The PDK used here is IHP SG13G2 with a modified .lib file: the timing, capacitance and power values were changed, while the .lef, .gds and wire RC files are unchanged. All results below are for the modified .lib, and differ from what the original PDK gives.

$ cat src/rtl/mem_port_arbiter.sv
// Arbitrates one single-ported memory between the fetch port and the load/store port.
// One transaction in flight at a time; data has priority, bounded by a streak limit.
module mem_port_arbiter #(
    parameter int XLEN            = 32,
    parameter int MAX_DATA_STREAK = 4
) (
    input  logic            clk,
    input  logic            rst,
    input  logic            if_req,
    input  logic [XLEN-1:0] if_addr,
    input  logic            if_kill,
    output logic            if_gnt,
    output logic            if_rvalid,
    output logic [XLEN-1:0] if_rdata,
    input  logic            d_req,
    input  logic            d_we,
    input  logic [XLEN-1:0] d_addr,
    input  logic [XLEN-1:0] d_wdata,
    input  logic [3:0]      d_wstrb,
    output logic            d_gnt,
    output logic            d_rvalid,
    output logic [XLEN-1:0] d_rdata,
    output logic            mem_req,
    output logic            mem_we,
    output logic [XLEN-1:0] mem_addr,
    output logic [XLEN-1:0] mem_wdata,
    output logic [3:0]      mem_wstrb,
    input  logic            mem_gnt,
    input  logic            mem_rvalid,
    input  logic [XLEN-1:0] mem_rdata
);
    localparam int SW = $clog2(MAX_DATA_STREAK + 1);
    localparam logic [SW-1:0] STREAK_MAX = SW'(MAX_DATA_STREAK);

    typedef enum logic [1:0] {IDLE, REQ, RESP} state_t;

    state_t          state_q, state_d;
    logic            owner_q, owner_d;          // 1 = data port owns the transaction
    logic            we_q, we_d;
    logic [XLEN-1:0] addr_q, addr_d;
    logic [XLEN-1:0] wdata_q, wdata_d;
    logic [3:0]      wstrb_q, wstrb_d;
    logic [SW-1:0]   streak_q, streak_d;
    logic            kill_pend_q, kill_pend_d;
    logic            if_rvalid_q, if_rvalid_d;
    logic            d_rvalid_q, d_rvalid_d;
    logic [XLEN-1:0] if_rdata_q, if_rdata_d;
    logic [XLEN-1:0] d_rdata_q, d_rdata_d;
    logic            if_gnt_c, d_gnt_c;
    logic            win_d, win_if;

    // Fetch only overtakes a waiting data request once the streak limit is reached.
    assign win_d  = d_req && !(if_req && (streak_q == STREAK_MAX));
    assign win_if = if_req && !win_d;

    always_comb begin
        state_d     = state_q;
        owner_d     = owner_q;
        we_d        = we_q;
        addr_d      = addr_q;
        wdata_d     = wdata_q;
        wstrb_d     = wstrb_q;
        streak_d    = streak_q;
        kill_pend_d = kill_pend_q;
        if_rvalid_d = 1'b0;
        d_rvalid_d  = 1'b0;
        if_rdata_d  = if_rdata_q;
        d_rdata_d   = d_rdata_q;
        if_gnt_c    = 1'b0;
        d_gnt_c     = 1'b0;
        case (state_q)
            IDLE: begin
                if (win_d) begin
                    d_gnt_c  = 1'b1;
                    owner_d  = 1'b1;
                    we_d     = d_we;
                    addr_d   = d_addr;
                    wdata_d  = d_wdata;
                    wstrb_d  = d_we ? d_wstrb : 4'b0000;
                    // A grant while fetch waits implies streak < limit, so no overflow.
                    streak_d = if_req ? streak_q + SW'(1) : '0;
                    state_d  = REQ;
                end else if (win_if) begin
                    if_gnt_c    = 1'b1;
                    owner_d     = 1'b0;
                    we_d        = 1'b0;
                    addr_d      = if_addr;
                    wdata_d     = '0;
                    wstrb_d     = 4'b0000;
                    streak_d    = '0;
                    kill_pend_d = if_kill;
                    state_d     = REQ;
                end
            end
            REQ: begin
                if (!owner_q && if_kill) kill_pend_d = 1'b1;
                if (mem_gnt) state_d = RESP;
            end
            RESP: begin
                if (!owner_q && if_kill) kill_pend_d = 1'b1;
                if (mem_rvalid) begin
                    state_d     = IDLE;
                    kill_pend_d = 1'b0;
                    if (owner_q) begin
                        d_rvalid_d = 1'b1;
                        d_rdata_d  = mem_rdata;
                    end else if (!(kill_pend_q || if_kill)) begin
                        if_rvalid_d = 1'b1;
                        if_rdata_d  = mem_rdata;
                    end
                end
            end
            default: state_d = IDLE;
        endcase
    end

    always_ff @(posedge clk or posedge rst) begin
        if (rst) begin
            state_q     <= IDLE;
            owner_q     <= 1'b0;
            we_q        <= 1'b0;
            addr_q      <= '0;
            wdata_q     <= '0;
            wstrb_q     <= 4'b0000;
            streak_q    <= '0;
            kill_pend_q <= 1'b0;
            if_rvalid_q <= 1'b0;
            d_rvalid_q  <= 1'b0;
            if_rdata_q  <= '0;
            d_rdata_q   <= '0;
        end else begin
            state_q     <= state_d;
            owner_q     <= owner_d;
            we_q        <= we_d;
            addr_q      <= addr_d;
            wdata_q     <= wdata_d;
            wstrb_q     <= wstrb_d;
            streak_q    <= streak_d;
            kill_pend_q <= kill_pend_d;
            if_rvalid_q <= if_rvalid_d;
            d_rvalid_q  <= d_rvalid_d;
            if_rdata_q  <= if_rdata_d;
            d_rdata_q   <= d_rdata_d;
        end
    end

    // Grants are combinational, so hold them low while reset is asserted.
    assign if_gnt    = if_gnt_c & ~rst;
    assign d_gnt     = d_gnt_c & ~rst;
    assign if_rvalid = if_rvalid_q & ~if_kill;
    assign if_rdata  = if_rdata_q;
    assign d_rvalid  = d_rvalid_q;
    assign d_rdata   = d_rdata_q;
    assign mem_req   = (state_q == REQ);
    assign mem_we    = we_q;
    assign mem_addr  = addr_q;
    assign mem_wdata = wdata_q;
    assign mem_wstrb = wstrb_q;

endmodule
$ cat config.mk
export PLATFORM = ihp-sg13g2
export DESIGN_NAME = mem_port_arbiter
export DESIGN_NICKNAME = d
export VERILOG_FILES = /design/src/rtl/mem_port_arbiter.sv
export SDC_FILE = /design/constraint.sdc
export NUM_CORES = 1
export LEC_CHECK = 0
export ABC_AREA = 1
export BUFFER_PORTS_ARGS = -buffer_cell sg13g2_buf_2
export CAP_MARGIN = 0
export CORE_MARGIN = 20
export CORE_UTILIZATION = 31
export DETAILED_ROUTE_END_ITERATION = 8
export LIB_FILES = /design/modified/sg13g2_stdcell_typ_1p20V_25C.lib
export RECOVER_POWER = 100
export SLEW_MARGIN = 5
export SYNTH_ARGS = -nofsm -noshare
export SYNTH_HDL_FRONTEND = slang
export SYNTH_SLANG_ARGS = --single-unit
$ cat constraint.sdc
create_clock -name clk -period 7 [get_ports clk]
set_clock_uncertainty 0.2 [all_clocks]
set_input_delay 0.35 -clock clk [delete_from_list [all_inputs] [get_ports clk]]
set_output_delay 0.35 -clock clk [all_outputs]
set_load 0.01 [all_outputs]
$ cat ihp-sg13g2_excerpts/config.mk
# From ihp-sg13g2/config.mk (excerpt)
# The design's config.mk overrides what is set with ?=.
export DONT_USE_CELLS += \
sg13g2_lgcp_1 \
sg13g2_sighold \
sg13g2_slgcp_1 \
sg13g2_dfrbp_2
export MIN_ROUTING_LAYER    ?= Metal2
export MAX_ROUTING_LAYER    ?= Metal5
$ cat ihp-sg13g2_excerpts/tech.lef
# From ihp-sg13g2/lef/sg13g2_tech.lef (excerpt)
LAYER Metal2
  TYPE ROUTING ;
  DIRECTION VERTICAL ;
  PITCH 0.48 ;
  WIDTH 0.20 ;
END Metal2
LAYER Metal3
  TYPE ROUTING ;
  DIRECTION HORIZONTAL ;
  PITCH 0.42 ;
  WIDTH 0.20 ;
END Metal3
LAYER Metal4
  TYPE ROUTING ;
  DIRECTION VERTICAL ;
  PITCH 0.48 ;
  WIDTH 0.20 ;
END Metal4
LAYER Metal5
  TYPE ROUTING ;
  DIRECTION HORIZONTAL ;
  PITCH 0.42 ;
  WIDTH 0.20 ;
END Metal5
# From ihp-sg13g2/lef/sg13g2_stdcell.lef (excerpt)
SITE CoreSite
  CLASS CORE ;
  SIZE 0.48 BY 3.78 ;
END CoreSite
$ cat ihp-sg13g2_excerpts/setRC.tcl
# From ihp-sg13g2/setRC.tcl (excerpt)
# kohm/um and pF/um, for estimates until the routed wires are extracted.
set_layer_rc -layer Metal2 -resistance 2.53519E-03 -capacitance 1.69121E-04
set_layer_rc -layer Metal3 -resistance 1.54329E-03 -capacitance 1.82832E-04
set_layer_rc -layer Metal4 -resistance 6.31424E-04 -capacitance 1.66454E-04
set_layer_rc -layer Metal5 -resistance 6.84051E-04 -capacitance 8.57431E-05
set_wire_rc -signal -resistance 2.07259E-03 -capacitance 1.73072E-04
set_wire_rc -clock -resistance 2.48603E-03 -capacitance 1.44812E-04
$ cat ihp-sg13g2_excerpts/modified/cells.lib
/* modified .lib: these are not the original PDK's values */
/* An excerpt, not the whole library; the values are the modified ones that the flow read. It holds,
   for a selection of cell families, the type with the most total area after synthesis of the first
   run. Some cells of the worst setup path after synthesis of the first run are included. Delay
   tables are given for some arcs of that path, cut to the rows and columns near its slews and
   loads. The other tables are samples, cut to their first index points. Everything else is left
   out. */
/* /design/modified/sg13g2_stdcell_typ_1p20V_25C.lib (modified) */
library (sg13g2_stdcell_typ_1p20V_25C) {
  delay_model : table_lookup;
  capacitive_load_unit (1,pf);
  leakage_power_unit : "1pW";
  time_unit : "1ns";
  voltage_unit : "1V";
  input_threshold_pct_fall : 50;
  input_threshold_pct_rise : 50;
  nom_voltage : 1.2;
  output_threshold_pct_fall : 50;
  output_threshold_pct_rise : 50;
  slew_lower_threshold_pct_fall : 20;
  slew_lower_threshold_pct_rise : 20;
  slew_upper_threshold_pct_fall : 80;
  slew_upper_threshold_pct_rise : 80;
  power_lut_template (POWER_7x7ds1) {
    variable_1 : input_transition_time;
    variable_2 : total_output_net_capacitance;
  }
  lu_table_template (TIMING_DELAY_7x7ds1) {
    variable_1 : input_net_transition;
    variable_2 : total_output_net_capacitance;
  }
  power_lut_template (passive_POWER_7x1ds1) {
    variable_1 : input_transition_time;
  }
  cell (sg13g2_a21oi_1) {
    area : 9.072;
    cell_leakage_power : 263.297;
    pin (Y) {
      direction : "output";
      function : "!((A1*A2)+B1)";
      internal_power () {
        related_pin : "B1";
        rise_power (POWER_7x7ds1) {
          index_1 ("0.0186, 0.0966");
          index_2 ("0.001, 0.0234, 0.039");
          values ( \
            "0.00315284, 0.00378189, 0.00372386", \
            "0.00306927, 0.00343201, 0.00349954" \
          );
        }
      }
    }
    pin (A1) {
      direction : "input";
      capacitance : 0.00280295;
      rise_capacitance : 0.00277691;
      fall_capacitance : 0.00282899;
    }
    pin (A2) {
      direction : "input";
      capacitance : 0.00283603;
      rise_capacitance : 0.00287911;
      fall_capacitance : 0.00279294;
    }
    pin (B1) {
      direction : "input";
      capacitance : 0.00267681;
      rise_capacitance : 0.00274238;
      fall_capacitance : 0.00261124;
    }
  }
  cell (sg13g2_a21oi_2) {
    area : 14.5152;
    pin (Y) {
      direction : "output";
      function : "!((A1*A2)+B1)";
      timing () {
        related_pin : "A1";
        timing_sense : negative_unate;
        timing_type : combinational;
        cell_fall (TIMING_DELAY_7x7ds1) {
          index_1 ("0.0186, 0.0966");
          index_2 ("0.001, 0.0468, 0.078");
          values ( \
            "0.0404258, 0.149664, 0.221564", \
            "0.0713708, 0.196739, 0.269155" \
          );
        }
      }
    }
    pin (A1) {
      direction : "input";
      capacitance : 0.00540613;
      rise_capacitance : 0.00535504;
      fall_capacitance : 0.0054572;
    }
    pin (A2) {
      direction : "input";
      capacitance : 0.00565466;
      rise_capacitance : 0.00573936;
      fall_capacitance : 0.00556996;
    }
    pin (B1) {
      direction : "input";
      capacitance : 0.0052453;
      rise_capacitance : 0.00537693;
      fall_capacitance : 0.00511366;
    }
  }
  cell (sg13g2_buf_1) {
    area : 7.2576;
    pin (X) {
      direction : "output";
      function : "A";
      timing () {
        related_pin : "A";
        timing_sense : positive_unate;
        timing_type : combinational;
        cell_fall (TIMING_DELAY_7x7ds1) {
          index_1 ("0.0186, 0.0966");
          index_2 ("0.0234, 0.039");
          values ( \
            "0.130548, 0.172757", \
            "0.171985, 0.214273" \
          );
        }
      }
    }
    pin (A) {
      direction : "input";
      capacitance : 0.00212759;
      rise_capacitance : 0.00215517;
      fall_capacitance : 0.00210001;
    }
  }
  cell (sg13g2_buf_8) {
    area : 23.5872;
    cell_leakage_power : 1565.48;
    pin (X) {
      direction : "output";
      function : "A";
      timing () {
        related_pin : "A";
        timing_sense : positive_unate;
        timing_type : combinational;
        cell_fall (TIMING_DELAY_7x7ds1) {
          index_1 ("0.0186, 0.0966, 0.174");
          index_2 ("0.001, 0.1872, 0.312");
          values ( \
            "0.0762794, 0.155587, 0.198805", \
            "0.12124, 0.202011, 0.245302", \
            "0.151174, 0.234563, 0.277873" \
          );
        }
      }
    }
    pin (A) {
      direction : "input";
      capacitance : 0.00805183;
      rise_capacitance : 0.00818632;
      fall_capacitance : 0.00791736;
    }
  }
  cell (sg13g2_dfrbpq_1) {
    area : 48.9888;
    cell_leakage_power : 985.296;
    pin (Q) {
      direction : "output";
      function : "IQ";
      timing () {
        related_pin : "CLK";
        timing_sense : non_unate;
        timing_type : rising_edge;
        cell_rise (TIMING_DELAY_7x7ds1) {
          index_1 ("0.0186, 0.0966");
          index_2 ("0.001, 0.0234");
          values ( \
            "0.17038, 0.241496", \
            "0.211332, 0.283075" \
          );
        }
      }
    }
    pin (CLK) {
      direction : "input";
      capacitance : 0.00321283;
      rise_capacitance : 0.00344445;
      fall_capacitance : 0.00294261;
      internal_power () {
        rise_power (passive_POWER_7x1ds1) {
          index_1 ("0.0186, 0.0966");
          values ( \
            "0.0108259, 0.0104473" \
          );
        }
      }
    }
    pin (D) {
      direction : "input";
      capacitance : 0.00164676;
      rise_capacitance : 0.00163505;
      fall_capacitance : 0.00165848;
    }
    pin (RESET_B) {
      direction : "input";
      capacitance : 0.00590053;
      rise_capacitance : 0.00591204;
      fall_capacitance : 0.00589092;
    }
    ff (IQ,IQN) {
      clear : "RESET_B'";
      clocked_on : "CLK";
      next_state : "D";
    }
  }
  cell (sg13g2_inv_1) {
    area : 5.4432;
    cell_leakage_power : 105.845;
    pin (Y) {
      direction : "output";
      function : "!(A)";
      timing () {
        related_pin : "A";
        timing_sense : negative_unate;
        timing_type : combinational;
        cell_rise (TIMING_DELAY_7x7ds1) {
          index_1 ("0.0186, 0.0966");
          index_2 ("0.001, 0.0234");
          values ( \
            "0.0277623, 0.114611", \
            "0.0537751, 0.171962" \
          );
        }
      }
      internal_power () {
        related_pin : "A";
        rise_power (POWER_7x7ds1) {
          index_1 ("0.0186, 0.0966");
          index_2 ("0.001, 0.0234");
          values ( \
            "0.00250531, 0.00322167", \
            "0.00250457, 0.0028229" \
          );
        }
      }
    }
    pin (A) {
      direction : "input";
      capacitance : 0.00361299;
      rise_capacitance : 0.00367819;
      fall_capacitance : 0.00354779;
    }
  }
  cell (sg13g2_nand2_1) {
    area : 7.2576;
    cell_leakage_power : 127.556;
    pin (Y) {
      direction : "output";
      function : "!(A*B)";
      timing () {
        related_pin : "A";
        timing_sense : negative_unate;
        timing_type : combinational;
        cell_fall (TIMING_DELAY_7x7ds1) {
          index_1 ("0.0186, 0.0966");
          index_2 ("0.001, 0.0234, 0.039");
          values ( \
            "0.0437165, 0.180006, 0.27243", \
            "0.0767502, 0.240119, 0.333757" \
          );
        }
      }
    }
    pin (A) {
      direction : "input";
      capacitance : 0.00343426;
      rise_capacitance : 0.00348389;
      fall_capacitance : 0.00338462;
    }
    pin (B) {
      direction : "input";
      capacitance : 0.00354396;
      rise_capacitance : 0.00368428;
      fall_capacitance : 0.00340364;
    }
  }
  cell (sg13g2_nor2_1) {
    area : 7.2576;
    cell_leakage_power : 100.337;
    pin (Y) {
      direction : "output";
      function : "!(A+B)";
    }
    pin (A) {
      direction : "input";
      capacitance : 0.00270621;
      rise_capacitance : 0.00268084;
      fall_capacitance : 0.00273157;
    }
    pin (B) {
      direction : "input";
      capacitance : 0.00259796;
      rise_capacitance : 0.00266357;
      fall_capacitance : 0.00253235;
    }
  }
  cell (sg13g2_nor4_1) {
    area : 10.8864;
    pin (Y) {
      direction : "output";
      function : "!(A+B+C+D)";
      timing () {
        related_pin : "D";
        timing_sense : negative_unate;
        timing_type : combinational;
        cell_rise (TIMING_DELAY_7x7ds1) {
          index_1 ("0.0966, 0.174");
          index_2 ("0.001, 0.0234");
          values ( \
            "0.148398, 0.567548", \
            "0.177842, 0.609556" \
          );
        }
      }
    }
    pin (A) {
      direction : "input";
      capacitance : 0.00265821;
      rise_capacitance : 0.00262764;
      fall_capacitance : 0.00268877;
    }
    pin (B) {
      direction : "input";
      capacitance : 0.00267267;
      rise_capacitance : 0.00266454;
      fall_capacitance : 0.00268079;
    }
    pin (C) {
      direction : "input";
      capacitance : 0.00264537;
      rise_capacitance : 0.00265769;
      fall_capacitance : 0.00263305;
    }
    pin (D) {
      direction : "input";
      capacitance : 0.00252101;
      rise_capacitance : 0.00260277;
      fall_capacitance : 0.00243925;
    }
  }
  cell (sg13g2_o21ai_1) {
    area : 9.072;
    cell_leakage_power : 305.202;
    pin (Y) {
      direction : "output";
      function : "!((A1+A2)*B1)";
      timing () {
        related_pin : "A1";
        timing_sense : negative_unate;
        timing_type : combinational;
        cell_rise (TIMING_DELAY_7x7ds1) {
          index_1 ("0.0186, 0.0966, 0.174");
          index_2 ("0.001, 0.0234");
          values ( \
            "0.0701836, 0.234808", \
            "0.100116, 0.268834", \
            "0.119578, 0.297953" \
          );
        }
      }
    }
    pin (A1) {
      direction : "input";
      capacitance : 0.00404586;
      rise_capacitance : 0.00415702;
      fall_capacitance : 0.0039347;
    }
    pin (A2) {
      direction : "input";
      capacitance : 0.00400872;
      rise_capacitance : 0.00423305;
      fall_capacitance : 0.00378439;
    }
    pin (B1) {
      direction : "input";
      capacitance : 0.00385156;
      rise_capacitance : 0.00395954;
      fall_capacitance : 0.00374357;
    }
  }
}
# results with the modified .lib
# The excerpt's cells in the synthesized netlist of the first run
[synth_cells_by_type]
columns = ["lib_cell", "n", "total_area_um2"]
rows = [
  ["dfrbpq_1", 142, 6956.4],
  ["a21oi_1", 102, 925.3],
  ["inv_1", 82, 446.3],
  ["nor2_1", 58, 420.9],
  ["nand2_1", 41, 297.6],
  ["buf_8", 7, 165.1],
  ["buf_1", 16, 116.1],
  ["o21ai_1", 10, 90.7],
  ["nor4_1", 2, 21.8],
  ["a21oi_2", 1, 14.5],
  ["other types (13)", 139, 1493.9],
  ["all cells", 600, 10948.7],
]

# Cell delays on the worst setup path before layout of the first run
# No wires, ideal clock.
[synth_path_start]
kind = "input to output"
port_arrival_ns = 0.3500
[synth_path_arcs]
columns = ["lib_cell", "pins", "edges", "in_slew_ns", "load_cap_pF", "arc_delay_ns", "out_arrival_ns"]
rows = [
  ["nand2_1", "A -> Y", "rise -> fall", 0.0000, 0.0036, 0.0506, 0.4006],
  ["inv_1", "A -> Y", "fall -> rise", 0.0530, 0.0088, 0.0745, 0.4751],
  ["a21oi_2", "A1 -> Y", "rise -> fall", 0.0672, 0.0079, 0.0777, 0.5528],
  ["buf_8", "A -> X", "fall -> fall", 0.0644, 0.0391, 0.1190, 0.6718],
  ["buf_1", "A -> X", "fall -> fall", 0.0381, 0.0329, 0.1666, 0.8384],
  ["nor4_1", "D -> Y", "fall -> rise", 0.1309, 0.0100, 0.3321, 1.1706],
]
[synth_path_end]
arrival_time_ns = 1.1706
t_required_ns = 6.4500
path_slack_ns = 5.2794

# results with the modified .lib
==> metrics.json, run 1 <==
{
  "clock_tree_from_tritoncts": {"value": "done"},
  "synth_compound_area_frac": {"value": 0.1641},
  "max_cap_viol_count": {"value": 0},
  "violations_in_the_final_reports": {"value": "max-fanout violations"},
  "synthesis.area_per_instance": {"value": 18.25, "unit": "um^2"},
  "hold_viol": {"value": 0},
  "first_global_vias": {"value": 6199},
  "portBuffers": {"value": 277},
  "floorplan.initialDensity": {"value": 0.3150},
  "standard_cell_core_area": {"value": 34760, "unit": "um^2"},
  "timing.final.crit_period": {"value": 2.875, "unit": "ns"},
  "total_drc_errors_in_the_routed_layout": {"value": 0},
  "grt_antenna_before_repair": {"value": 0},
  "synth_fp_nets": {"value": 740},
  "ys.warnings.count": {"value": 1},
  "synthesis.area": {"value": 10950, "unit": "um^2"},
  "vias_per_cell": {"value": 5.294},
  "criticalPathCategory": {"value": "in2reg"},
  "grt_first_pass_wirelength": {"value": 44780, "unit": "um"},
  "slew_viol_final": {"value": 0},
  "synth_cells": {"value": 600},
  "die-area": {"value": 51960, "unit": "um^2"},
  "vias": {"value": 5908},
  "cp_data_required_time": {"value": 7.11, "unit": "ns"},
  "layout.cells.most_common_list": {"value": "211 x sg13g2_buf_1, 142 x sg13g2_dfrbpq_1, 141 x sg13g2_dlygate4sd3_1"},
  "p_sw": {"value": 0.0008894, "unit": "W"},
  "ys_seq_area_frac": {"value": 0.6354},
  "clkTransAtPathRegs": {"value": 0.03, "unit": "ns"},
  "crit_path_cell_trace": {"value": "dlygate4sd3_1, buf_1, nand2_1, inv_1, a21oi_1, buf_1, buf_1, buf_1, nand2_1, a22oi_1, dlygate4sd3_1"},
  "grt_start_max_net_pins": {"value": 17},
  "net_count_final": {"value": 1244},
  "seq_power_share": {"value": 0.423},
  "synth.lib_cells_used.distinct": {"value": 23},
  "clock_sink_count": {"value": 142},
  "detailedRoute.firstPassIterationCount": {"value": 4},
  "gpl.final_weighted_congestion": {"value": 0.5590},
  "max_freq": {"value": 347.9, "unit": "MHz"},
  "postCtsSetupBuffers": {"value": 0},
  "slew_limit_headroom": {"value": 0.6672},
  "drt-initial-drc-count": {"value": 280},
  "fanout_violations": {"value": 1},
  "slew_at_the_pin_closest_to_its_max_slew_limit": {"value": 0.8345, "unit": "ns"},
  "dp_cell_count": {"value": 912},
  "final.setup.tns": {"value": 0, "unit": "ns"},
  "regArea": {"value": 6956, "unit": "um^2"},
  "cts_max_path_buffers": {"value": 3},
  "p_per_area": {"value": 233.6, "unit": "nW/um^2"},
  "place_hpwl": {"value": 22610, "unit": "um"},
  "numCtsBuffers": {"value": 49},
  "combinationalPowerShare": {"value": 0.266},
  "netSwitchingFraction": {"value": 0.2206},
  "combinational_family_with_the_most_area_after_synthesis": {"value": "compound AO/OA/AOI/OAI gates"},
  "wl": {"value": 30250, "unit": "um"},
  "final_common_cell": {"value": "sg13g2_buf_1"},
  "timing.critical_path.mode_cell": {"value": "sg13g2_buf_1"},
  "holdCritPathClass": {"value": "in2async"},
  "clk_latency": {"value": 0.44, "unit": "ns"},
  "num_io_pins": {"value": 278},
  "power_leakage": {"value": 2328, "unit": "nW"},
  "setup_viol": {"value": 0},
  "grt_overflow_total": {"value": 0},
  "synth_xor_xnor_area_share": {"value": 0},
  "fill_cells": {"value": 2002},
  "layout.core_utilization": {"value": 0.4964},
  "layout-area-overhead-vs-synth": {"value": 57.60, "unit": "%"},
  "floorplan.die.width": {"value": 227.9, "unit": "um"},
  "status": {"value": "finished with violations"},
  "critPathMaxFanout": {"value": 8},
  "synth.ff_latch_count": {"value": 142},
  "multi_input_logic_area": {"value": 3046, "unit": "um^2"},
  "period_share": {"value": 0.4107},
  "multiplexer_share_of_the_synthesized_area": {"value": 0},
  "worst_path_max_delay_cell": {"value": "sg13g2_dlygate4sd3_1"},
  "worst_ir_drop_vdd": {"value": 2578, "unit": "uV"},
  "placedInstanceArea": {"value": 13570, "unit": "um^2"},
  "critical_path.startpoint_type": {"value": "input port"},
  "antenna_cells": {"value": 0},
  "die_h": {"value": 227.9, "unit": "um"},
  "synth-simple-area-share": {"value": 0.1205},
  "grt.total_usage": {"value": 0.07610},
  "num_rows": {"value": 49},
  "n_tap_cell": {"value": 0},
  "root_buffer": {"value": "sg13g2_buf_8"},
  "layout-drive-gt1-share": {"value": 0.1837},
  "stdcell_area": {"value": 17260, "unit": "um^2"},
  "worst_path_arrival": {"value": 2.98, "unit": "ns"},
  "cts_htree_levels": {"value": 5},
  "share_clk_of_total_power": {"value": 0.310},
  "power.internal": {"value": 0.003139, "unit": "W"},
  "critical-path-max-stage-delay": {"value": 0.49, "unit": "ns"},
  "setup_repair_after_global_routing_missed_its_margin": {"value": "false"},
  "cp-end-kind": {"value": "flop"},
  "fin_worst_hold_slack": {"value": 0.1180, "unit": "ns"},
  "wire_per_inst": {"value": 27.11, "unit": "um"},
  "final_antenna_net_count": {"value": 0},
  "final_cell_count_no_fill": {"value": 1116}
}
-- registers in the layout, summed over array words and instances, names as in the netlist, 2 cells and up --
| signal | count |
|---|---|
| mem_wstrb | 4 |
| mem_addr | 32 |
| mem_wdata | 32 |
| state_q | 2 |
| d_rdata | 32 |
| if_rdata | 32 |
| streak_q | 3 |
-- worst paths after layout --
| kind | from | end | slack (ns) | cells past startpoint |
|---|---|---|---|---|
| min in group clk | d_req | state_q[0] | 0.16 | 3 |
| max in group asynchronous | rst | if_rdata[9] | 4.96 | 7 |
| worst min register to register | d_rdata[23] | d_rdata[23] | 0.16 | 2 |
| worst min-delay path | rst | d_rdata[26] | 0.12 | 2 |
| worst max register to register | state_q[1] | if_rdata[15] | 4.26 | 10 |
| worst max-delay path | if_req | mem_addr[3] | 4.13 | 11 |
-- repair_timing --
item	in CTS	in global routing
endpoints found under the hold margin	137	0
hold buffers	141	0
gates resized for setup	0	0
endpoints found under the setup margin	0	0
-- power by group through the flow --
stage / sequential [W] / combinational, W / clock [W]
2_1_floorplan: 0.00179 / 0.000399 / 0
3_3_place_gp: 0.00172 / 0.000936 / 0
3_5_place_dp: 0.00172 / 0.000949 / 0
4_1_cts: 0.00172 / 0.00117 / 0.00126
5_1_grt: 0.00174 / 0.00118 / 0.00131
6_report: 0.00171 / 0.00107 / 0.00125
-- synth_stat cells, drive strengths merged --
library cell | n | area share
buf | 36 | 0.037
nand4 | 1 | 0.00099
a21oi | 103 | 0.086
nor2 | 73 | 0.053
a21o | 33 | 0.038
a22oi | 32 | 0.032
o21ai | 10 | 0.0083
nor4 | 3 | 0.0040
nor2b | 33 | 0.027
nand2 | 43 | 0.029
inv | 85 | 0.043
dfrbpq | 142 | 0.64
nor3 | 6 | 0.0056
-- stage by stage --
| step | power [W] | worst slack (ns) |
|---|---|---|
| 2_1_floorplan | 0.002184 | 2.400 |
| 3_3_place_gp | 0.002659 | 4.537 |
| 3_5_place_dp | 0.002671 | 4.458 |
| 4_1_cts | 0.004148 | 4.270 |
| 5_1_grt | 0.004220 | 3.817 |
| 6_report | 0.004031 | 4.125 |
-- critical path, delay by kind of cell --
kind | cells | cell delay [ns]
AOI/OAI and AO/OA | 2 | 0.31
buffers and inverters | 7 | 2.11
and+or+nand+nor | 2 | 0.21
-- layer usage --
layer / wire [um] / vias up / global-route usage
Metal2: 16350 / 2713 / 0.1935
Metal3: 13280 / 108 / 0.1184
Metal5: 0 / - / 0
Metal4: 625 / 0 / 0.0007653
Metal1: - / 3087 / -
-- logic make-up after synthesis --
family / after synthesis
buffers and inverters: 121
and+or+nand+nor: 159
DFF: 142
AOI/OAI and AO/OA: 178
-- final cells by class --
type | instances | area share
Timing Repair Buffer | 489 | 0.2942
Inverter | 85 | 0.02723
Clock buffer | 63 | 0.09894
Multi-Input combinational cell | 337 | 0.1765
Sequential cell | 142 | 0.4031
Power figures use the tool's default switching activity.
==> inputs of run 2 (changes only) <==
- clock period: 7 -> 2.3 ns (I/O delays scaled with it)
# results with the modified .lib
==> run 2 against run 1 <==
The flow still finishes with violations (max-fanout violations). Clock power rose to 3.1 times the previous value. Hold slack improved by 0.025 ns. Non-clock buffer count rose by 18. Utilization rose by 0.63 points. Die area did not move. Sequential power rose to 3.0 times the previous value. Sequential share of layout area fell by 0.51 points. Critical path type unchanged. Highest routed layer is now Metal5.
==> metrics.json, run 2 (synthesis gave the netlist of run 1 again) <==
{
  "power.total": {"value": 0.01235, "unit": "W", "change": "+210%"},
  "fanout_violations": {"value": 1, "change": "unchanged"},
  "status": {"value": "finished with violations"},
  "wl": {"value": 31150, "unit": "um", "change": "+3.0%"},
  "slew_at_the_pin_closest_to_its_max_slew_limit": {"value": 0.4809, "unit": "ns", "change": "-0.3536 ns"},
  "net_count_final": {"value": 1262, "change": "+1.4%"},
  "layout-area-overhead-vs-synth": {"value": 59.60, "unit": "%"},
  "hold-path-cell-count": {"value": 3},
  "setup_repair_after_global_routing_missed_its_margin": {"value": "false"},
  "critical-path-max-stage-delay": {"value": 0.50, "unit": "ns", "change": "about the same"},
  "setup_viol": {"value": 0, "change": "unchanged"},
  "crit_cells": {"value": 10, "change": "-1"},
  "cts_max_path_buffers": {"value": 3, "change": "unchanged"},
  "detailedRoute.firstPassIterationCount": {"value": 4, "change": "unchanged"},
  "first_global_vias": {"value": 6265, "change": "+1.1%"},
  "critPathMaxFanout": {"value": 8, "change": "unchanged"},
  "wire_per_inst": {"value": 27.47, "unit": "um", "change": "+1.3%"},
  "floorplan.die.width": {"value": 227.9, "unit": "um", "change": "unchanged"},
  "cp-end-kind": {"value": "flop"},
  "max_cap_viol_count": {"value": 0, "change": "unchanged"},
  "final.setup.tns": {"value": 0, "unit": "ns", "change": "unchanged"},
  "final_antenna_net_count": {"value": 0, "change": "unchanged"},
  "grt_antenna_before_repair": {"value": 0, "change": "unchanged"},
  "period_share": {"value": 0.9422},
  "grt_overflow_total": {"value": 0, "change": "unchanged"},
  "cp_data_required_time": {"value": 2.41, "unit": "ns", "change": "-4.70 ns"},
  "p_per_area": {"value": 706.7, "unit": "nW/um^2", "change": "+200%"},
  "violations_in_the_final_reports": {"value": "max-fanout violations"},
  "final_common_cell": {"value": "sg13g2_buf_1"},
  "power_leakage": {"value": 2322, "unit": "nW", "change": "-0.27%"},
  "worst_path_max_delay_cell": {"value": "sg13g2_dlygate4sd3_1"},
  "grt_first_pass_wirelength": {"value": 45890, "unit": "um", "change": "+2.5%"},
  "layout-drive-gt1-share": {"value": 0.1887, "change": "+0.005021"},
  "critPathTopFamily": {"value": "buffers and inverters"},
  "vias_per_cell": {"value": 5.287, "change": "-0.14%"},
  "gpl.final_weighted_congestion": {"value": 0.5504, "change": "-1.5%"},
  "clk_latency": {"value": 0.45, "unit": "ns", "change": "about the same"},
  "portBuffers": {"value": 277, "change": "unchanged"},
  "vias": {"value": 5995, "change": "+1.5%"},
  "crit_buf_inv": {"value": 6, "change": "-1"},
  "standard_cell_core_area": {"value": 34760, "unit": "um^2", "change": "unchanged"},
  "num_io_pins": {"value": 278, "change": "unchanged"},
  "die_h": {"value": 227.9, "unit": "um", "change": "unchanged"},
  "hold_viol": {"value": 0, "change": "unchanged"},
  "layout.cells.most_common_list": {"value": "217 x sg13g2_buf_1, 147 x sg13g2_dlygate4sd3_1, 142 x sg13g2_dfrbpq_1, 142 x sg13g2_buf_2, 102 x sg13g2_a21oi_1"},
  "slew_limit_headroom": {"value": 0.8082, "change": "+0.1410"},
  "worst_path_arrival": {"value": 2.28, "unit": "ns", "change": "-0.70 ns"},
  "place_hpwl": {"value": 22950, "unit": "um", "change": "+1.5%"},
  "n_tap_cell": {"value": 0, "change": "unchanged"},
  "timing.reg2reg.worst_path_depth": {"value": 8, "change": "-2"},
  "num_rows": {"value": 49, "change": "unchanged"},
  "crit_path_cell_trace": {"value": "dlygate4sd3_1, buf_2, nand2_1, inv_1, a21oi_2, buf_1, buf_1, nand2_1, a22oi_1, dlygate4sd3_1"},
  "grt.total_usage": {"value": 0.07828, "change": "+0.002186"},
  "drt-initial-drc-count": {"value": 282, "change": "+0.71%"},
  "timing.final.crit_period": {"value": 2.167, "unit": "ns"},
  "die-area": {"value": 51960, "unit": "um^2", "change": "unchanged"},
  "cts_htree_levels": {"value": 5, "change": "unchanged"},
  "antenna_cells": {"value": 0, "change": "unchanged"},
  "holdCritPathClass": {"value": "in2reg"},
  "postCtsSetupBuffers": {"value": 0, "change": "unchanged"},
  "fill_cells": {"value": 1968, "change": "-1.7%"},
  "clock_sink_count": {"value": 142, "change": "unchanged"},
  "floorplan.initialDensity": {"value": 0.3150, "change": "unchanged"},
  "numCtsBuffers": {"value": 49, "change": "unchanged"},
  "root_buffer": {"value": "sg13g2_buf_8"},
  "grt_start_max_net_pins": {"value": 17, "change": "unchanged"},
  "worst_ir_drop_vdd": {"value": 15500, "unit": "uV", "change": "+500%"},
  "slew_viol_final": {"value": 0, "change": "unchanged"},
  "total_drc_errors_in_the_routed_layout": {"value": 0, "change": "unchanged"},
  "clkTransAtPathRegs": {"value": 0.03, "unit": "ns", "change": "about the same"},
  "criticalPathCategory": {"value": "in2reg"},
  "max_freq": {"value": 461.4, "unit": "MHz"},
  "clock_tree_from_tritoncts": {"value": "done"},
  "critical_path.startpoint_type": {"value": "input port"}
}
==> run 2: cell types whose count changed in the layout (fill, tap and decap cells not counted), moves of 2 or more <==
cell / previous run / this run
sg13g2_buf_2: 137 / 142
sg13g2_buf_1: 211 / 217
sg13g2_nand2_1: 43 / 41
sg13g2_nand2_2: 0 / 2
sg13g2_dlygate4sd3_1: 141 / 147
==> run 2: worst reg2reg max path, stage by stage, from the launching register on <==
cell,delay [ns]
sg13g2_dfrbpq_1,0.23
sg13g2_nor2_2,0.10
sg13g2_o21ai_1,0.12
sg13g2_buf_1,0.27
sg13g2_buf_1,0.23
sg13g2_buf_1,0.22
sg13g2_a21oi_1,0.07
sg13g2_a22oi_1,0.10
sg13g2_dlygate4sd3_1,0.48
==> run 2: final timing paths <==
check	startpoint	slack (ns)	endpoint
min in group asynchronous	rst	0.72	mem_wstrb[2]
setup reg to reg	state_q[0]	0.17	mem_addr[27]
hold reg to reg	d_rdata[5]	0.17	d_rdata[5]
max in group asynchronous	rst	0.56	if_rdata[2]
hold / removal	d_wdata[18]	0.14	mem_wdata[18]
setup / recovery	if_req	0.13	mem_addr[30]
==> run 2: layout make-up <==
class,instances,area [um^2],share of cell area
clock buffer,63,1707,0.09770
inverter,85,468.1,0.02679
multi-input combinational,337,3066,0.1755
sequential,142,6956,0.3980
timing repair buffer,507,5278,0.3020
==> run 2: through the flow <==
stage	hold slack [ns]	util	std cells	setup WS [ns]	cell area, um^2
finish	0.1427	0.5027	1134	0.1328	17480
global route	0.07865	0.5027	1134	0.007857	17480
CTS	0.1127	0.5121	1134	0.05990	17800
detailed placement	0.1076	0.3939	924	0.4472	13690
global placement	0.1038	0.3939	924	0.5016	13690
floorplan	0.004340	-	600	0.7606	10960
==> run 2: layer usage <==
metal / wire [um] / up-vias / share of wire / global-route usage
Metal5: 3 / - / 0.000096 / 0
Metal4: 613 / 2 / 0.020 / 0
Metal3: 13330 / 99 / 0.43 / 0.1180
Metal2: 17200 / 2759 / 0.55 / 0.2048
Metal1: - / 3135 / - / -
==> run 2: timing repair <==
| action | CTS | global route |
|---|---|---|
| resized for setup | 0 | 3 |
| hold endpoints to repair | 144 | 0 |
| hold buffers | 147 | 0 |
| setup endpoints to repair | 0 | 8 |
==> run 2: where the power goes <==
| part | switching (W) | total, W | internal [W] |
|---|---|---|---|
| Combinational | 0.00145 | 0.00335 | 0.00190 |
| Clock | 0.000915 | 0.00382 | 0.00290 |
| Sequential | 0.000368 | 0.00518 | 0.00482 |
==> inputs of run 3 (changes only) <==
- ABC_AREA: 1 -> unset
# results with the modified .lib
==> run 3 against run 2 <==
The run still ends with max-fanout violations unresolved. Utilization shrank 2.3 points. Critical path depth shrank 2. Hold slack lost 0.12 ns. Wire length grew 0.65%. Maximum frequency shrank 0.83%. Die area grew 6.2%. Combinational power shrank 7.2%. First-iteration DRC count shrank 6.0%. Clock-buffer cell count is the same. Register-to-register slack lost 0.06 ns. Highest routed layer unchanged.
==> metrics.json, run 3 <==
{
  "total_drc_errors_in_the_routed_layout": {"value": 0, "change": "unchanged"},
  "numCtsBuffers": {"value": 49, "change": "unchanged"},
  "setup.reg_to_reg.worst_slack": {"value": 0.11, "unit": "ns", "change": "-0.06 ns"},
  "ys.warnings.count": {"value": 1, "change": "unchanged"},
  "final_common_cell": {"value": "sg13g2_buf_1"},
  "gpl.final_weighted_congestion": {"value": 0.5596, "change": "+1.7%"},
  "power.internal": {"value": 0.009212, "unit": "W", "change": "-4.2%"},
  "power_leakage": {"value": 2535, "unit": "nW", "change": "+9.2%"},
  "p_sw": {"value": 0.002618, "unit": "W", "change": "-4.1%"},
  "ys_top_cells_by_area": {"value": "sg13g2_dfrbpq_1 59%, sg13g2_nand3_1 10%, sg13g2_mux2_1 9.9%"},
  "timing.final.crit_period": {"value": 2.185, "unit": "ns", "change": "+0.01824 ns"},
  "slew_viol_final": {"value": 0, "change": "unchanged"},
  "timing.reg2reg.worst_path_depth": {"value": 8, "change": "unchanged"},
  "vias_per_cell": {"value": 5.349, "change": "+1.2%"},
  "layout-area-overhead-vs-synth": {"value": 49.85, "unit": "%"},
  "portBuffers": {"value": 277, "change": "unchanged"},
  "share_clk_of_total_power": {"value": 0.323, "change": "+0.014"},
  "fanout_violations": {"value": 1, "change": "unchanged"},
  "status": {"value": "finished with violations"},
  "ys_seq_area_frac": {"value": 0.5910, "change": "-0.04434"},
  "place_hpwl": {"value": 23170, "unit": "um", "change": "+0.96%"},
  "violations_in_the_final_reports": {"value": "max-fanout violations"},
  "netSwitchingFraction": {"value": 0.2212, "change": "+0.0002482"},
  "post-synth-top-area-fraction": {"value": 0.5910, "change": "-0.04434"},
  "grt_first_pass_wirelength": {"value": 45790, "unit": "um", "change": "-0.22%"},
  "floorplan.initialDensity": {"value": 0.3203, "change": "+0.005350"},
  "fill_cells": {"value": 2083, "change": "+5.8%"},
  "final_antenna_net_count": {"value": 0, "change": "unchanged"},
  "hold_start": {"value": "if_kill"},
  "layout.cells.most_common_list": {"value": "211 x sg13g2_buf_1, 152 x sg13g2_buf_2, 142 x sg13g2_dfrbpq_1, 142 x sg13g2_dlygate4sd3_1, 130 x sg13g2_nand3_1"},
  "synth.most_common_cell": {"value": "sg13g2_dfrbpq_1"},
  "multi_input_logic_area": {"value": 3429, "unit": "um^2", "change": "+12%"},
  "grt_antenna_before_repair": {"value": 0, "change": "unchanged"},
  "clk_latency": {"value": 0.44, "unit": "ns", "change": "about the same"},
  "clock_tree_from_tritoncts": {"value": "done"},
  "critPathMaxFanout": {"value": 8, "change": "unchanged"},
  "root_buffer": {"value": "sg13g2_buf_8"},
  "cts_max_path_buffers": {"value": 3, "change": "unchanged"},
  "grt_start_max_net_pins": {"value": 17, "change": "unchanged"},
  "standard_cell_core_area": {"value": 36740, "unit": "um^2", "change": "+5.7%"},
  "power.total": {"value": 0.01183, "unit": "W", "change": "-4.2%"},
  "wl": {"value": 31350, "unit": "um", "change": "+0.65%"},
  "detailedRoute.firstPassIterationCount": {"value": 4, "change": "unchanged"},
  "drt-initial-drc-count": {"value": 265, "change": "-6.0%"},
  "synthesis.area": {"value": 11770, "unit": "um^2", "change": "+7.5%"},
  "cts_htree_levels": {"value": 5, "change": "unchanged"},
  "die-area": {"value": 55160, "unit": "um^2", "change": "+6.2%"},
  "worst_r2r_endpoint": {"value": "mem_addr[2]"},
  "n_tap_cell": {"value": 0, "change": "unchanged"},
  "setup_slack": {"value": 0.1146, "unit": "ns", "change": "-0.01824 ns"},
  "first_global_vias": {"value": 6094, "change": "-2.7%"},
  "hold-path-cell-count": {"value": 5, "change": "+2"},
  "slew_at_the_pin_closest_to_its_max_slew_limit": {"value": 0.3348, "unit": "ns", "change": "-0.1461 ns"},
  "floorplan.die.width": {"value": 234.9, "unit": "um", "change": "+3.0%"},
  "clock_sink_count": {"value": 142, "change": "unchanged"},
  "max_cap_viol_count": {"value": 0, "change": "unchanged"},
  "layout-drive-gt1-share": {"value": 0.2127, "change": "+0.02397"},
  "wire_per_inst": {"value": 29.25, "unit": "um", "change": "+6.5%"},
  "criticalPathCategory": {"value": "reg2reg"},
  "vias": {"value": 5734, "change": "-4.4%"},
  "slew_limit_headroom": {"value": 0.8665, "change": "+0.05828"},
  "antenna_cells": {"value": 0, "change": "unchanged"},
  "grt_overflow_total": {"value": 0, "change": "unchanged"},
  "yosys_most_used_dff": {"value": "sg13g2_dfrbpq_1"},
  "setup_viol": {"value": 0, "change": "unchanged"},
  "cp_data_required_time": {"value": 2.41, "unit": "ns", "change": "about the same"},
  "worst_hold_path.endpoint": {"value": "kill_pend_q"},
  "combinationalPowerShare": {"value": 0.263, "change": "-0.008"},
  "worst_ir_drop_vdd": {"value": 5366, "unit": "uV", "change": "-65%"},
  "synth_cells": {"value": 542, "change": "-9.7%"},
  "clkTransAtPathRegs": {"value": 0.04, "unit": "ns", "change": "about the same"},
  "seq_power_share": {"value": 0.415, "change": "-0.005"},
  "grt.total_usage": {"value": 0.07370, "change": "-0.004579"},
  "p_per_area": {"value": 670.9, "unit": "nW/um^2", "change": "-5.1%"},
  "synth_fp_nets": {"value": 682, "change": "-7.8%"},
  "net_count_final": {"value": 1200, "change": "-4.9%"},
  "cp-end-kind": {"value": "flop"},
  "synthTopCellsByCount": {"value": "142 x sg13g2_dfrbpq_1, 130 x sg13g2_nand3_1, 64 x sg13g2_mux2_1"},
  "holdCritPathClass": {"value": "in2reg"},
  "critical_path.startpoint_type": {"value": "flop"},
  "period_share": {"value": 0.9502, "change": "+0.007932"},
  "die_h": {"value": 234.9, "unit": "um", "change": "+3.0%"},
  "synth.lib_cells_used.distinct": {"value": 26, "change": "+13%"},
  "synthesis.area_per_instance": {"value": 21.72, "unit": "um^2", "change": "+19%"},
  "regToRegStartpoint": {"value": "state_q[0]"},
  "hold_viol": {"value": 0, "change": "unchanged"},
  "worst_path_arrival": {"value": 2.29, "unit": "ns", "change": "about the same"},
  "num_io_pins": {"value": 278, "change": "unchanged"},
  "pre_cts_slack": {"value": 0.3302, "unit": "ns", "change": "-0.1170 ns"},
  "num_rows": {"value": 50, "change": "+2.0%"},
  "regArea": {"value": 6956, "unit": "um^2", "change": "unchanged"},
  "synth.ff_latch_count": {"value": 142, "change": "unchanged"},
  "area_leader_netlist": {"value": "sg13g2_dfrbpq_1"},
  "max_freq": {"value": 457.6, "unit": "MHz", "change": "-0.83%"}
}
-- run 3: changes by cell type in the layout (fill, tap and decap cells not counted), moves of 6 or more --
| cell | before | now |
|---|---|---|
| sg13g2_inv_1 | 84 | 37 |
| sg13g2_a22oi_1 | 32 | 0 |
| sg13g2_nand3_1 | 0 | 130 |
| sg13g2_buf_2 | 142 | 152 |
| sg13g2_a21oi_1 | 102 | 4 |
| sg13g2_nor2_1 | 70 | 3 |
| sg13g2_mux2_1 | 0 | 64 |
| sg13g2_buf_1 | 217 | 211 |
| sg13g2_a21o_1 | 33 | 1 |
| sg13g2_o21ai_1 | 10 | 44 |
| sg13g2_nand2_1 | 41 | 47 |
| sg13g2_nor2b_1 | 33 | 7 |
-- run 3: cells by family (layout without fill, tap and decap cells) --
kind of cell | count (synthesis) | after routing | share of synthesized area
buffers and inverters | 81 | 611 | 0.1179
and+or+nand+nor | 203 | 203 | 0.1508
DFF | 142 | 142 | 0.5910
AOI/OAI and AO/OA | 52 | 52 | 0.04162
muxes | 64 | 64 | 0.09866
-- run 3: metal layers --
metal / up-vias / share of wire / GRT usage / wire length [um]
Metal1: 3004 / - / - / -
Metal2: 2634 / 0.54 / 0.1881 / 17050
Metal3: 91 / 0.44 / 0.1142 / 13730
Metal4: 5 / 0.018 / 0.0005566 / 553
Metal5: - / 0.00064 / 0 / 20
-- run 3: final cells by class --
| cell class | count | share of cell area |
|---|---|---|
| Inverter | 37 | 0.01142 |
| Clock buffer | 63 | 0.09680 |
| Sequential cell | 142 | 0.3944 |
| Multi-Input combinational cell | 319 | 0.1944 |
| Timing Repair Buffer | 511 | 0.3030 |
-- run 3: per-stage QoR --
| step | area (um^2) | TNS, ns | cells | hold WS (ns) | util |
|---|---|---|---|---|---|
| 2_1_floorplan | 11780 | 0 | 542 | 0.03915 | - |
| 5_1_grt | 17640 | -0.0005982 | 1072 | 0.05759 | 0.4800 |
| 6_report | 17640 | 0 | 1072 | 0.01914 | 0.4800 |
| 3_3_place_gp | 13830 | 0 | 864 | 0.1226 | 0.3764 |
| 4_1_cts | 17860 | 0 | 1070 | 0.01062 | 0.4862 |
| 3_5_place_dp | 13840 | 0 | 865 | 0.1308 | 0.3766 |
-- run 3: power groups by stage --
stage / clock network [W] / logic [W] / registers [W]
final: 0.00382 / 0.00311 / 0.00491
after global routing: 0.00398 / 0.00339 / 0.00499
after CTS: 0.00387 / 0.00331 / 0.00492
after detailed placement: 0 / 0.00276 / 0.00494
after global placement: 0 / 0.00273 / 0.00494
after floorplan: 0 / 0.00181 / 0.00507
-- run 3: timing repair --
item                                   in CTS  in global routing
setup buffers                               0                  2
setup endpoints to repair                   0                 24
resized for setup                           0                  4
endpoints found under the hold margin     146                  0
hold buffers                              142                  0
-- run 3: worst max path at each step --
stage / startpoint / endpoint
finish: state_q[0] / mem_addr[2]
detailed placement: state_q[1] / d_rdata[22]
global route: state_q[0] / mem_addr[2]
floorplan: rst / d_rdata[0]
global placement: state_q[1] / d_rdata[15]
CTS: state_q[0] / mem_addr[8]
-- run 3: critical path: stages (launching register included) --
cell and delay [ns]:
sg13g2_dfrbpq_1 0.25, sg13g2_nor2_2 0.15, sg13g2_nor2b_2 0.23, sg13g2_buf_8 0.14, sg13g2_buf_8 0.10, sg13g2_buf_1 0.19
sg13g2_nand3_1 0.18, sg13g2_nand3_1 0.12, sg13g2_dlygate4sd3_1 0.48
